--- src/rtl/modo1_detector_jogada_pkg.sv ---
// rtl/modo1_detector_jogada_pkg.sv - shared state encodings, default debounce length and helpers
package modo1_detector_jogada_pkg;

    localparam int DEBOUNCE_CICLOS_PADRAO = 50000;
    localparam int CNT_W                  = 20;

    typedef enum logic [2:0] {
        OCIOSO       = 3'd0,
        FILTRA       = 3'd1,
        PULSO        = 3'd2,
        REJEITA      = 3'd3,
        ESPERA_SOLTA = 3'd4
    } estado_t;

    function automatic logic eh_one_hot(input logic [3:0] v);
        return (v != 4'd0) && ((v & (v - 4'd1)) == 4'd0);
    endfunction

endpackage

--- src/rtl/modo1_detector_jogada_sincronizador_2ff.sv ---
// rtl/modo1_detector_jogada_sincronizador_2ff.sv - 4-bit two-flop synchronizer for the raw buttons
module sincronizador_2ff (
    input  logic       clock,
    input  logic       reset,
    input  logic [3:0] d,
    output logic [3:0] q
);

    logic [3:0] meta_q, meta_d;
    logic [3:0] sinc_q, sinc_d;

    always_comb begin
        meta_d = d;
        sinc_d = meta_q;
    end

    always_ff @(posedge clock or posedge reset) begin
        if (reset) begin
            meta_q <= 4'd0;
            sinc_q <= 4'd0;
        end else begin
            meta_q <= meta_d;
            sinc_q <= sinc_d;
        end
    end

    assign q = sinc_q;

endmodule

--- src/rtl/modo1_detector_jogada.sv ---
// rtl/modo1_detector_jogada.sv - debounced one-hot player move detector with multi-button rejection
module modo1_detector_jogada
    import modo1_detector_jogada_pkg::*;
#(
    parameter int DEBOUNCE_CICLOS = DEBOUNCE_CICLOS_PADRAO
) (
    input  logic       clock,
    input  logic       reset,
    input  logic       habilita,
    input  logic       limpa,
    input  logic [3:0] botoes,
    output logic       jogada_feita,
    output logic [3:0] jogada,
    output logic       invalida,
    output logic [2:0] db_estado
);

    localparam logic [CNT_W-1:0] CNT_MAX = CNT_W'(DEBOUNCE_CICLOS - 1);

    estado_t          estado_q, estado_d;
    logic [3:0]       amostra_q, amostra_d;
    logic [3:0]       jogada_q, jogada_d;
    logic [CNT_W-1:0] cnt_q, cnt_d;
    logic [3:0]       bs;

    sincronizador_2ff u_sinc (
        .clock (clock),
        .reset (reset),
        .d     (botoes),
        .q     (bs)
    );

    always_comb begin
        estado_d  = estado_q;
        amostra_d = amostra_q;
        cnt_d     = cnt_q;
        jogada_d  = limpa ? 4'd0 : jogada_q;

        case (estado_q)
            OCIOSO: begin
                if (habilita && (bs != 4'd0)) begin
                    estado_d  = FILTRA;
                    amostra_d = bs;
                    cnt_d     = '0;
                end
            end
            FILTRA: begin
                if ((bs != amostra_q) || !habilita) begin
                    estado_d = OCIOSO;
                end else if (cnt_q == CNT_MAX) begin
                    // the load on PULSO entry takes priority over a coincident clear
                    if (eh_one_hot(amostra_q)) begin
                        estado_d = PULSO;
                        jogada_d = amostra_q;
                    end else begin
                        estado_d = REJEITA;
                    end
                end else begin
                    cnt_d = cnt_q + 1'b1;
                end
            end
            PULSO, REJEITA: begin
                estado_d = ESPERA_SOLTA;
                cnt_d    = '0;
            end
            ESPERA_SOLTA: begin
                if (bs != 4'd0) begin
                    cnt_d = '0;
                end else if (cnt_q == CNT_MAX) begin
                    estado_d = OCIOSO;
                    cnt_d    = '0;
                end else begin
                    cnt_d = cnt_q + 1'b1;
                end
            end
            default: begin
                estado_d = OCIOSO;
                cnt_d    = '0;
            end
        endcase
    end

    always_ff @(posedge clock or posedge reset) begin
        if (reset) begin
            estado_q  <= OCIOSO;
            amostra_q <= 4'd0;
            cnt_q     <= '0;
            jogada_q  <= 4'd0;
        end else begin
            estado_q  <= estado_d;
            amostra_q <= amostra_d;
            cnt_q     <= cnt_d;
            jogada_q  <= jogada_d;
        end
    end

    assign jogada_feita = (estado_q == PULSO);
    assign invalida     = (estado_q == REJEITA);
    assign jogada       = jogada_q;
    assign db_estado    = estado_q;

endmodule

--- config.mk ---
export PLATFORM = asap7
export DESIGN_NAME = modo1_detector_jogada
export DESIGN_NICKNAME = d
export VERILOG_FILES = /design/src/rtl/modo1_detector_jogada_pkg.sv /design/src/rtl/modo1_detector_jogada_sincronizador_2ff.sv /design/src/rtl/modo1_detector_jogada.sv
export SDC_FILE = /design/constraint.sdc
export NUM_CORES = 1
export LEC_CHECK = 0
export ABC_CLOCK_PERIOD_IN_PS = 910
export BUFFER_PORTS_ARGS = -buffer_cell BUFx2_ASAP7_75t_R
export CORE_MARGIN = 1.5
export CORE_UTILIZATION = 30
export CORNER = TC
export CTS_CLUSTER_SIZE = 12
export DETAILED_ROUTE_END_ITERATION = 7
export GPL_TIMING_DRIVEN = 0
export PLACE_DENSITY = 0.51
export SLEW_MARGIN = 20
export SYNTH_ARGS = -nofsm -noshare
export SYNTH_HDL_FRONTEND = slang
export SYNTH_SLANG_ARGS = --single-unit
--- constraint.sdc ---
# times in ps, capacitances in fF
create_clock -name clock -period 910 [get_ports clock]
set_input_delay 136.5 -clock clock [delete_from_list [all_inputs] [get_ports clock]]
set_output_delay 136.5 -clock clock [all_outputs]
set_load 0.5 [all_outputs]
Yosys cells after proc, flatten, opt, wreduce, memory -nomap -nowiden. Index checks and enable logic that the tools add are counted.

Add/sub/neg operators: 2. Multiply operators: 0. Divide/modulo/power cells: 0. Order comparisons: 0. Equal/unequal tests: 12. Shift-type cells: 0. Multiplexer cells: 18. Bitwise logic cells: 1. Reduce and logical (&&, ||, !) cells: 12.

Operators with widths (number): 20-bit two-way mux (5); 20-bit one-hot mux with 3 select lines (1); 20-bit by 1-bit adder with 20-bit output, second input constant (1); 20-bit by 16-bit equality test with 1-bit output, second input constant (1); 4-bit two-way mux (5); 3-bit two-way mux (5); 3-bit one-hot mux with 4 select lines (1); 2-bit != test, second input constant (5); 4-bit nonzero test (2); 3-bit by 2-bit equality test with 1-bit output, second input constant (2); 4-bit bitwise AND (1); 4-bit zero test (1); 4-bit != test (1); 4-bit AND reduction (1); 4-bit by 1-bit subtractor with 4-bit output, second input constant (1); 3-bit by 1-bit equality test with 1-bit output, second input constant (1); 3-bit equality test, second input constant (1); 3-bit zero test (1); 3-bit != test, second input constant (1); 3-bit AND reduction (1); 1-bit logical AND (2); 2-bit AND reduction (1); 2-bit OR reduction (1); 1-bit zero test (1); other kinds (2) (2).

Register bits after elaboration: 39. Bits in latches: 0. RAM bits: 0. Memory bits (read-only): 0. Input port bits: 8. Output and inout port bits: 9. Logic and storage cells: 51. Memories: 0.

Logic depth before layout (Yosys ltp). Gate-level depths: netlist of run 1.

Word-level depth: 8. Depth in mapped cells: 9. Mapped depth without buffers: 6.

By module. Synthesis of run 1 repeated with hierarchy kept, for this count alone.

Cell total of the unflattened synthesis: 240. Area total of the unflattened synthesis: 32.426 um^2.

Modules (own cells, without submodules): modo1_detector_jogada (times used 1, cells each 222, area each 28.693 um^2, sequential area each 11.751 um^2); sincronizador_2ff (times used 1, cells each 18, area each 3.732 um^2, sequential area each 3.033 um^2).

Least setup slack after synthesis of run 1. Ideal clock, no wire load.

Path kind: in2reg. Start: in habilita. End: reg cnt_q[5]. Setup time: 21.3 ps. Arrival time: 321.8 ps. Required time: 888.7 ps. Slack: 566.9 ps. Cell stages on the path: 7. Path buffers: 2. Path through: OA211x2 AND3x1 BUFx2 OA211x2 BUFx6f AND3x1 AO221x1.

Cells in the longest elaborated chain, start to end: 4. Elaborated cells between the ends (all ways): 6. Those cells by class: 2 x eq/ne; 4 x reduce/logical.

Ends and longest elaborated chain: start: declaration (line modo1_detector_jogada.sv:9) `input logic habilita,`; 1-bit zero test (line modo1_detector_jogada.sv:48) `if ((bs != amostra_q) || !habilita) begin`; 1-bit logical OR (line modo1_detector_jogada.sv:48); 2-bit != test (no line); 3-bit AND reduction (no line) *; end signal: assignment (line modo1_detector_jogada.sv:92) `cnt_q <= cnt_d;`; end: declaration (line modo1_detector_jogada.sv:23) `logic [CNT_W-1:0] cnt_q, cnt_d;`.

Mark *: on every way between the ends. The rest lies on a longest branch, timed or not. A chain may end at the register's enable or synchronous reset.

Worst setup path after layout of run 1.
Start: reg cnt_q[12]. End: reg cnt_q[13].

Cells in the longest elaborated chain, start to end: 4. Elaborated cells between the ends (all ways): 9. Those cells by class: 1 x add/sub; 2 x eq/ne; 5 x mux; 1 x reduce/logical.

Ends and longest elaborated chain: 20-bit by 1-bit adder with 20-bit output or 20-bit by 16-bit equality test with 1-bit output (tied branches); 20-bit two-way mux (on tied branches) (line modo1_detector_jogada.sv:69, modo1_detector_jogada.sv:50); 20-bit two-way mux (on tied branches) (line modo1_detector_jogada.sv:67, modo1_detector_jogada.sv:48); 20-bit one-hot mux with 3 select lines (line modo1_detector_jogada.sv:39) `case (estado_q)`.

Several ways; a longest one is shown, not always the timed one. The select of a mux whose other input is x is not followed.

==> results.md, run 1 <==
* Status: finished clean
* XOR/XNOR share of the synthesized area at approximately 2.0%
* Leak at about 28 nW
* Startpoint Class: flip-flop
* WL M3 at approximately 280 µm
* Synth-to-Final Area Change at 18.7%
* RSZ-0062 raised after global routing: false
* MaxCap Viol Count at 0
* Skew-Pair Late Insertion Delay at 55 ps
* Dpl ws at 529 ps
* Post-route ant nets at 0
* Filler cell count at 560
* Post-cts resize count at 0
* Final WL at 609 µm
* Vias after detailed routing at 2,268
* Reg area at approximately 15 µm²
* Reg clk slew, reported paths at 36 ps
* Most frequent cells in the layout: INVx1 (40), DFFASRHQNx1 (39), TIEHIx1 (39)
* Fin crit period at roughly 360 ps
* Synth warn at 1
* DP Wirelength at 453 µm
* Adder-cell share of the synthesized area at 0%
* Share of the synthesized area in the top cell type at 45.8%
* Vias in the first global route at 2,038
* M4 wire length at around 35 µm
* Worst EP required at 945 ps
* Sw Share at 30.8%
* Wire length on M2 at 275 µm
* Reg power frac at 48.3%
* Post-synthesis sequential area ratio at between 40% and 50%
* Kind of critical path: reg2reg
* Root Buffer: BUFx2
* Wire length per cell at between 1.5 and 2 µm
* Largest area contributor in the synthesized netlist: DFFASRHQNx1
* Pwr dens at 1690 mW/mm²
* Final Hold Vio Count at 0
* Worst Skew at 6.05 ps
* Critical Path End Type: flip-flop
* DRC at 0
* Number of library cell types mapped by synthesis at 30
* Multi-input combinational cell area at around 15 µm²
* Synth Cell Area at approximately 32 µm²
* Largest net degree at the start of global routing at 24
* Largest family of logic cells by synthesized area: simple AND/OR/NAND/NOR gates
* Port buffer count at 16
* Cts hold-fix bufs at 0
* Worst-Margin Slew at 81.0 ps
* Net Switching at 0.0000200 W
* Internal at 0.0000448 W
* Ranking of synthesized cells by area: DFFASRHQNx1 (46%), AO221x1 (6.3%), AND3x1 (5.7%)
* Std cell rows at 37
* Yosys reg bits at 39
* Fmax at 2770 MHz
* Slew HR at about three quarters
* DRT Pass-1 Iters at 4
* Synthesized area per cell at about 0.14 µm²
* GRT Util Overall at between 4 and 5%
* VDD IR max at 0.528 mV
* Initial core utilization at 31.3%
* Clock Power Share at ~44%
* Layout cell share with drive strength beyond 1 at 22.0%
* WP data arrival at 396 ps
* Die area at around 180 µm²
* First DRT Iteration DRCs at 101
* Mapped Cells at 233
* Total global routing overflow at 0
* CORE AREA at between 100 and 150 µm²
* NumNets Final at slightly above 300
* Tightest Hold Check Type: reg2reg
* Total CTS buffers at 5
* Routability congestion estimate at roughly 0.52
* Final Cycle Share at 39.7%
* Final setup fails at 0
* Setup_tns at 0 ps
* H-tree depth at 2
* DR vias/cell at 6.13
* Chip height at 13.4 µm
* First-pass GRT wire length at 996 µm
* Max Fanout on Critical Path at 10
* # Post-CTS Setup Buffers at 0
* Max Slew Vio Count at 0
* CTS sink count at 39
* Commonest non-fill, non-tap cell in the layout: INVx1
* IO Count at 17
* Diodes inserted at 0
* Post-synthesis simple-gate area fraction at 27.6%
* TritonCTS clock tree: built
* Setup ws final at 549 ps
* Compound-cell area share of the yosys netlist at 16.0%
* Combinational power share at 7.5%
* Worst-case clock buffer depth at 2
* Die width at 13.4 µm
-- power by group through the flow --
stage / clock, W / sequential (W) / combinational (W)
CTS: 0.0000297 / 0.0000313 / 0.00000493
global placement: 0 / 0.0000325 / 0.00000444
global route: 0.0000313 / 0.0000313 / 0.00000529
floorplan: 0 / 0.0000324 / 0.00000343
finish: 0.0000287 / 0.0000313 / 0.00000487
detailed placement: 0 / 0.0000325 / 0.00000493
-- cells in the mapped netlist --
library cell  count
NAND2x1          12
BUFx4f            1
OR2x2             6
NOR3x1            1
AO221x1          14
XOR2x2            1
BUFx2             4
AND5x1            1
BUFx6f            3
TIEHIx1           1
AND4x1           10
AOI221x1          1
AND2x2           11
OA211x2           4
XNOR2x1           1
BUFx3             1
INVx1            41
AND3x1           21
DFFASRHQNx1      39
OR5x1             3
OAI22x1           1
AOI21x1           1
OA21x2            6
OR4x1             7
XNOR2x2           2
NOR2x1           16
OAI21x1           5
OR3x1             9
AO21x1            6
AO32x1            4
-- sequential cells by signal (all words and copies together), names as in the netlist --
signal	cells
cnt_q	20
amostra_q	4
u_sinc.meta_q	4
db_estado	3
u_sinc.q	4
jogada	4
-- worst paths after layout --
path                                             from               endpoint  slack, ps  cells after the start
min reg2reg                u_sinc.meta_q[1]$_DFF_PP0_  u_sinc.q[1]$_DFF_PP0_         45                      1
min                        u_sinc.meta_q[1]$_DFF_PP0_  u_sinc.q[1]$_DFF_PP0_         45                      1
max in group asynchronous                       reset   cnt_q[6]$_DFFE_PP0P_        749                      3
max reg2reg                     cnt_q[12]$_DFFE_PP0P_  cnt_q[13]$_DFFE_PP0P_        549                      7
max                             cnt_q[12]$_DFFE_PP0P_  cnt_q[13]$_DFFE_PP0P_        549                      7
min in group asynchronous                       reset  cnt_q[17]$_DFFE_PP0P_         92                      2
-- layout make-up --
class	instances	area share, %
Sequential cell	39	38.6
Multi-Input combinational cell	143	38.5
Tap cell	74	5.63
Inverter	41	4.72
Tie cell	39	4.45
Timing Repair Buffer	17	3.88
Buffer	9	2.43
Clock buffer	8	1.86
-- worst max-delay path, stage by stage, from the launching register on --
cell,delay [ps]
DFFASRHQNx1,86
AND4x1,37
AND5x1,42
AND4x1,40
OA21x2,30
OR2x2,33
BUFx2,37
AO221x1,33
-- per-layer routing --
| layer | vias up | track usage (%) | share of wire (%) |
|---|---|---|---|
| M7 | - | 0 | 0 |
| M6 | 0 | 0 | 0 |
| M5 | 0 | 1.52 | 2.3 |
| M4 | 14 | 1.30 | 5.7 |
| M3 | 79 | 7.87 | 46 |
| M2 | 1282 | 10.5 | 45 |
| M1 | 893 | - | - |
-- cells by family after synthesis --
| group | after synthesis |
|---|---|
| compound gates | 42 |
| simple gates | 97 |
| other cells | 1 |
| buf+inv | 50 |
| flops | 39 |
| xor+xnor | 4 |
-- per-stage QoR --
step | cells | cell area (µm²) | total power (W) | hold WS [ps] | util (%)
3_5_place_dp | 362 | 37.6 | 0.0000374 | 47.2 | 36.5
2_1_floorplan | 271 | 34.0 | 0.0000359 | 46.6 | -
4_1_cts | 370 | 38.3 | 0.0000659 | 45.2 | 37.2
3_3_place_gp | 361 | 37.3 | 0.0000369 | 46.8 | 36.2
6_report | 370 | 38.3 | 0.0000649 | 45.1 | 37.2
5_1_grt | 370 | 38.3 | 0.0000680 | 45.9 | 37.2
(Power assumes the default switching activity.)
==> inputs of run 2 (changes only) <==
- ABC_CLOCK_PERIOD_IN_PS: 910 -> 350
- clock period: 910 -> 350 ps (I/O delays scaled with it)
==> run 2 against run 1 <==
Utilization grew 0.91 points. Critical path depth is the same. Design area grew 2.4%. Cell count grew 3.0%. Via count grew 2.8%. Maximum frequency grew 4.6%. Critical path type unchanged. Sequential share of layout area shrank 0.92 points. Die area is the same.
==> results.md, run 2 (synthesis results as in run 1) <==
* Tightest Hold Check Type: in2async
* Pwr dens at 4320 mW/mm² (+160%)
* Die width at 13.4 µm (unchanged)
* Leak at 29.8 nW (+6.6%)
* MaxCap Viol Count at 0 (unchanged)
* NumNets Final at 314 (+3.6%)
* Fin crit period at 345 ps (-16.0 ps)
* DRC at 0 (unchanged)
* Chip height at 13.4 µm (unchanged)
* GRT Util Overall at 4.39% (+0.085 points)
* Initial core utilization at 31.3% (unchanged)
* Std cell rows at 37 (unchanged)
* Worst-Margin Slew at 81.2 ps (+0.139 ps)
* Die area at 179 µm² (unchanged)
* Kind of critical path: reg2reg
* Wire length per cell at 1.64 µm (-0.50%)
* Critical Path End Type: flip-flop
* Fmax at 2900 MHz (+4.6%)
* TritonCTS clock tree: built
* Post-route cell area at 39.3 µm² (+2.4%)
* Vias in the first global route at 2,084 (+2.3%)
* Total CTS buffers at 5 (unchanged)
* WP data arrival at 394 ps (-3 ps)
* Post-route ant nets at 0 (unchanged)
* Power Total at 0.000170 W (+160%)
* Commonest non-fill, non-tap cell in the layout: INVx1
* Max Fanout on Critical Path at 10 (unchanged)
* Worst EP required at 398 ps (-547 ps)
* Slew HR at 74.6% (about the same)
* CP max stage cell: DFFASRHQNx1
* Port buffer count at 16 (unchanged)
* Final Util at 38.1% (+0.91 points)
* Final Cycle Share at 98.6% (+59 points)
* DP Wirelength at 453 µm (unchanged)
* Vias after detailed routing at 2,332 (+2.8%)
* Synth-to-Final Area Change at 21.6%
* IO Count at 17 (unchanged)
* CP cell instances: OR2x2, OR5x1, OR4x1, OA211x2, BUFx6f, AND3x1, AO221x1
* DR vias/cell at 6.12 (-0.15%)
* CTS sink count at 39 (unchanged)
* Most frequent cells in the layout: INVx1 (40), DFFASRHQNx1 (39), TIEHIx1 (39)
* Worst path max stage delay at 77 ps (-9 ps)
* Root Buffer: BUFx2
* Final WL at 624 µm (+2.5%)
* Routability congestion estimate at 0.521 (unchanged)
* Worst path bufs/invs at 1 (unchanged)
* First DRT Iteration DRCs at 100 (-0.99%)
* Max Slew Vio Count at 0 (unchanged)
* Diodes inserted at 0 (unchanged)
* Placed Area at 37.6 µm² (unchanged)
* Final Hold Vio Count at 0 (unchanged)
* Worst-case clock buffer depth at 2 (unchanged)
* Worst Skew at 6.29 ps (+0.241 ps)
* M4 wire length at 34 µm (-2.9%)
* Reg clk slew, reported paths at 37 ps (about the same)
* Largest register by flop count: cnt_q
* Status: finished clean
* First-pass GRT wire length at 1.02 mm (+1.9%)
* Skew-Pair Late Insertion Delay at 55 ps (about the same)
* Startpoint Class: flip-flop
* DRT Pass-1 Iters at 4 (unchanged)
* Max reg flops at 20 (unchanged)
* Wire length on M2 at 285 µm (+3.6%)
* Final setup fails at 0 (unchanged)
* Layout cell share with drive strength beyond 1 at 25.1% (+3.1 points)
* Largest net degree at the start of global routing at 24 (unchanged)
* VDD IR max at 1.38 mV (+160%)
* H-tree depth at 2 (unchanged)
* WL M3 at 290 µm (+2.5%)
* CORE AREA at 103 µm² (unchanged)
* RSZ-0062 raised after global routing: false
* Delay-heaviest family, CP: simple AND/OR/NAND/NOR gates
* Total global routing overflow at 0 (unchanged)
## run 2: layer usage
metal	up-vias	share of wire, %	track usage (%)
M1	915	-	-
M2	1328	46	10.7
M5	0	2.2	1.52
M4	14	5.4	1.26
M6	0	0	0
M3	75	46	8.07
M7	-	0	0
## run 2: power breakdown
part,total (W),switching [W],internal [W]
sequential,0.0000815,0.00000113,0.0000803
combinational,0.0000133,0.00000853,0.00000479
clock,0.0000748,0.0000428,0.0000320
## run 2: path summary, 6_finish.rpt
check / startpoint / end / slack [ps] / depth (start not counted)
worst max-delay path: cnt_q[14]$_DFFE_PP0P_ / cnt_q[13]$_DFFE_PP0P_ / 5 / 7
max in group asynchronous: reset / cnt_q[16]$_DFFE_PP0P_ / 272 / 3
worst max register to register: cnt_q[14]$_DFFE_PP0P_ / cnt_q[13]$_DFFE_PP0P_ / 5 / 7
min in group clock: botoes[0] / u_sinc.meta_q[0]$_DFF_PP0_ / 11 / 2
worst min register to register: u_sinc.meta_q[1]$_DFF_PP0_ / u_sinc.q[1]$_DFF_PP0_ / 45 / 1
worst min-delay path: reset / cnt_q[17]$_DFFE_PP0P_ / 7 / 2
## run 2: per-stage QoR
stage	hold slack [ps]	setup WS [ps]	setup TNS, ps	std cells
2_1_floorplan	42.1	26.7	0	271
3_3_place_gp	46.8	-7.59	-45.0	361
3_5_place_dp	47.2	-6.80	-43.7	362
5_1_grt	4.49	0.503	0	381
6_report	7.38	4.82	0	381
4_1_cts	6.43	1.01	0	380
## run 2: timing repair
| action | 4_1_cts | 5_1_grt |
|---|---|---|
| gates resized for setup | 0 | 2 |
| endpoints found under the setup margin | 11 | 11 |
| setup buffers | 6 | 1 |
| hold buffers | 4 | 0 |
| gates cloned | 0 | 0 |
| endpoints found under the hold margin | 4 | 0 |
## run 2: layout make-up
type	count	area, µm²
timing repair buffer	28	2.39
tap	74	2.16
fill	570	63.8
inverter	41	1.81
multi-input combinational	143	14.8
tie	39	1.71
buffer	9	0.948
clock buffer	8	0.714
sequential	39	14.8
## run 2: worst reg2reg max path: stages (launching register included)
cell and delay [ps]:
DFFASRHQNx1 77, OR2x2 30, OR5x1 46, OR4x1 52, OA211x2 56, BUFx6f 29
AND3x1 19, AO221x1 31
==> inputs of run 3 (changes only) <==
- PLACE_DENSITY: 0.51 -> unset
==> run 3 against run 2 <==
Count of clock-buffer cells in the layout down 3. Via count is 3.0% higher. Utilization rose by 0.47 points. Sequential cell count is the same. Largest cell class unchanged.
==> results.md, run 3 (synthesis results as in run 1) <==
* Status: finished clean
* NumNets Final at 321 (+2.2%)
* Leak at 30.9 nW (+3.6%)
* Startpoint Class: flip-flop
* Worst-case clock buffer depth at 2 (unchanged)
* CTS sink count at 39 (unchanged)
* Filler cell count at 544 (-4.6%)
* Most frequent cells in the layout: INVx1 (40), DFFASRHQNx1 (39), TIEHIx1 (39)
* First-pass GRT wire length at 1.00 mm (-1.2%)
* Commonest non-fill, non-tap cell in the layout: INVx1
* Worst Skew at 5.81 ps (-0.474 ps)
* Reg clk slew, reported paths at 39 ps (+2 ps)
* GRT Util Overall at 4.25% (-0.15 points)
* Worst path bufs/invs at 0 (-1)
* DR vias/cell at 6.19 (+1.2%)
* Delay-heaviest family, CP: simple AND/OR/NAND/NOR gates
* Post-route ant nets at 0 (unchanged)
* Final Hold Vio Count at 0 (unchanged)
* Post-Layout Cell Count at 388 (+1.8%)
* H-tree depth at 2 (unchanged)
* Layout cell share with drive strength beyond 1 at 26.8% (+1.7 points)
* Final setup fails at 0 (unchanged)
* Initial core utilization at 31.3% (unchanged)
* Die width at 13.4 µm (unchanged)
* WP data arrival at 380 ps (-13 ps)
* Diodes inserted at 0 (unchanged)
* Final Cycle Share at 97.6% (-0.99 points)
* Slew HR at 78.3% (+3.6 points)
* Std cell rows at 37 (unchanged)
* Port buffer count at 16 (unchanged)
* Vias after detailed routing at 2,403 (+3.0%)
* VDD IR max at 1.22 mV (-11%)
* Chip height at 13.4 µm (unchanged)
* Worst path max stage delay at 79 ps (+3 ps)
* IO Count at 17 (unchanged)
* Kind of critical path: reg2reg
* Skew-Pair Late Insertion Delay at 56 ps (about the same)
* Total global routing overflow at 0 (unchanged)
* Fin crit period at 342 ps (-3.48 ps)
* Routability congestion estimate at 0.552 (+6.0%)
* DRT Pass-1 Iters at 4 (unchanged)
* Tightest Hold Check Type: in2reg
* Max reg flops at 20 (unchanged)
* Pwr dens at 4050 mW/mm² (-6.3%)
* CP cell instances: OR4x2, OR4x1, OR5x1, OR5x1, NAND2x1
* Critical Path End Type: flip-flop
* CORE AREA at 103 µm² (unchanged)
* Die area at 179 µm² (unchanged)
* Vias in the first global route at 2,090 (+0.29%)
* Worst EP required at 388 ps (-10 ps)
* Final hold slack at 7.00 ps (-0.376 ps)
* Worst-Margin Slew at 69.6 ps (-11.6 ps)
* Fmax at 2930 MHz (+1.0%)
* Inst Count DP at 362 (unchanged)
* MaxCap Viol Count at 0 (unchanged)
* Final WL at 609 µm (-2.4%)
* DRC at 0 (unchanged)
* Wire length per cell at 1.57 µm (-4.2%)
* Max Slew Vio Count at 0 (unchanged)
* Max Fanout on Critical Path at 7 (-3)
* DP Wirelength at 437 µm (-3.4%)
* Largest register by flop count: cnt_q
* TritonCTS clock tree: built
* Total CTS buffers at 5 (unchanged)
* Synth-to-Final Area Change at 23.1%
* Largest net degree at the start of global routing at 27 (+13%)
* First DRT Iteration DRCs at 84 (-16%)
* Root Buffer: BUFx2
* Most frequent CP cell: OR5x1
* CP max stage cell: DFFASRHQNx1
run 3: cell types whose count changed in the layout (fill, tap and decap cells not counted):
cell,before,now
BUFx10,1,0
BUFx2,30,29
BUFx3,9,15
INVx3,0,2
INVx4,0,1
run 3: final timing paths:
check | startpoint | cells after the start | to | slack, ps
setup / recovery | cnt_q[0]$_DFFE_PP0P_ | 5 | cnt_q[16]$_DFFE_PP0P_ | 8
hold / removal | botoes[2] | 2 | u_sinc.meta_q[2]$_DFF_PP0_ | 7
setup reg to reg | cnt_q[0]$_DFFE_PP0P_ | 5 | cnt_q[16]$_DFFE_PP0P_ | 8
hold reg to reg | u_sinc.meta_q[0]$_DFF_PP0_ | 1 | u_sinc.q[0]$_DFF_PP0_ | 44
max in group asynchronous | reset | 4 | cnt_q[11]$_DFFE_PP0P_ | 262
min in group asynchronous | reset | 3 | cnt_q[12]$_DFFE_PP0P_ | 20
run 3: worst reg2reg max path: stages (launching register included):
cell	delay (ps)
DFFASRHQNx1	79
OR4x2	61
OR4x1	59
OR5x1	61
OR5x1	52
NAND2x1	13
run 3: what timing repair did:
item                                    CTS  global route
pin swaps                                 2             2
gates resized for setup                   0             2
endpoints found under the setup margin    9            16
hold buffers                              4             1
hold endpoints to repair                  4             1
setup buffers                             9             4
run 3: final cells by class:
class                           instances  area [µm²]  share of cell area (%)
Inverter                               41        1.81                    4.55
Buffer                                  9       0.948                    2.38
Clock buffer                            5       0.365                   0.917
Multi-Input combinational cell        143        14.8                    37.1
Tap cell                               74        2.16                    5.43
Sequential cell                        39        14.8                    37.2
Tie cell                               39        1.71                    4.29
Timing Repair Buffer                   35        2.99                    7.52
Clock inverter                          3       0.233                   0.587
run 3: metrics by stage:
stage | instance area (µm²) | utilization [%] | setup TNS (ps) | worst slack, ps | power [W]
after floorplan | 34.0 | - | 0 | 26.7 | 0.0000932
after global placement | 37.3 | 36.2 | -44.7 | -6.61 | 0.0000959
after detailed placement | 37.6 | 36.5 | -57.8 | -8.32 | 0.0000971
after CTS | 39.3 | 38.1 | 0 | 1.51 | 0.000163
after global routing | 39.7 | 38.6 | -0.694 | -0.694 | 0.000168
final | 39.7 | 38.6 | 0 | 8.30 | 0.000161
run 3: layer usage:
metal / up-vias / wire [µm] / track usage [%]
M2: 1320 / 260 / 10.9
M4: 14 / 59 / 1.10
M5: 0 / 13 / 1.29
M6: 0 / 0 / 0
M7: - / 0 / 0
M1: 929 / - / -
M3: 140 / 275 / 7.53
run 3: power by group:
| part | internal, W | switching [W] |
|---|---|---|
| sequential | 0.0000802 | 0.00000112 |
| clock | 0.0000184 | 0.0000473 |
| combinational | 0.00000513 | 0.00000869 |
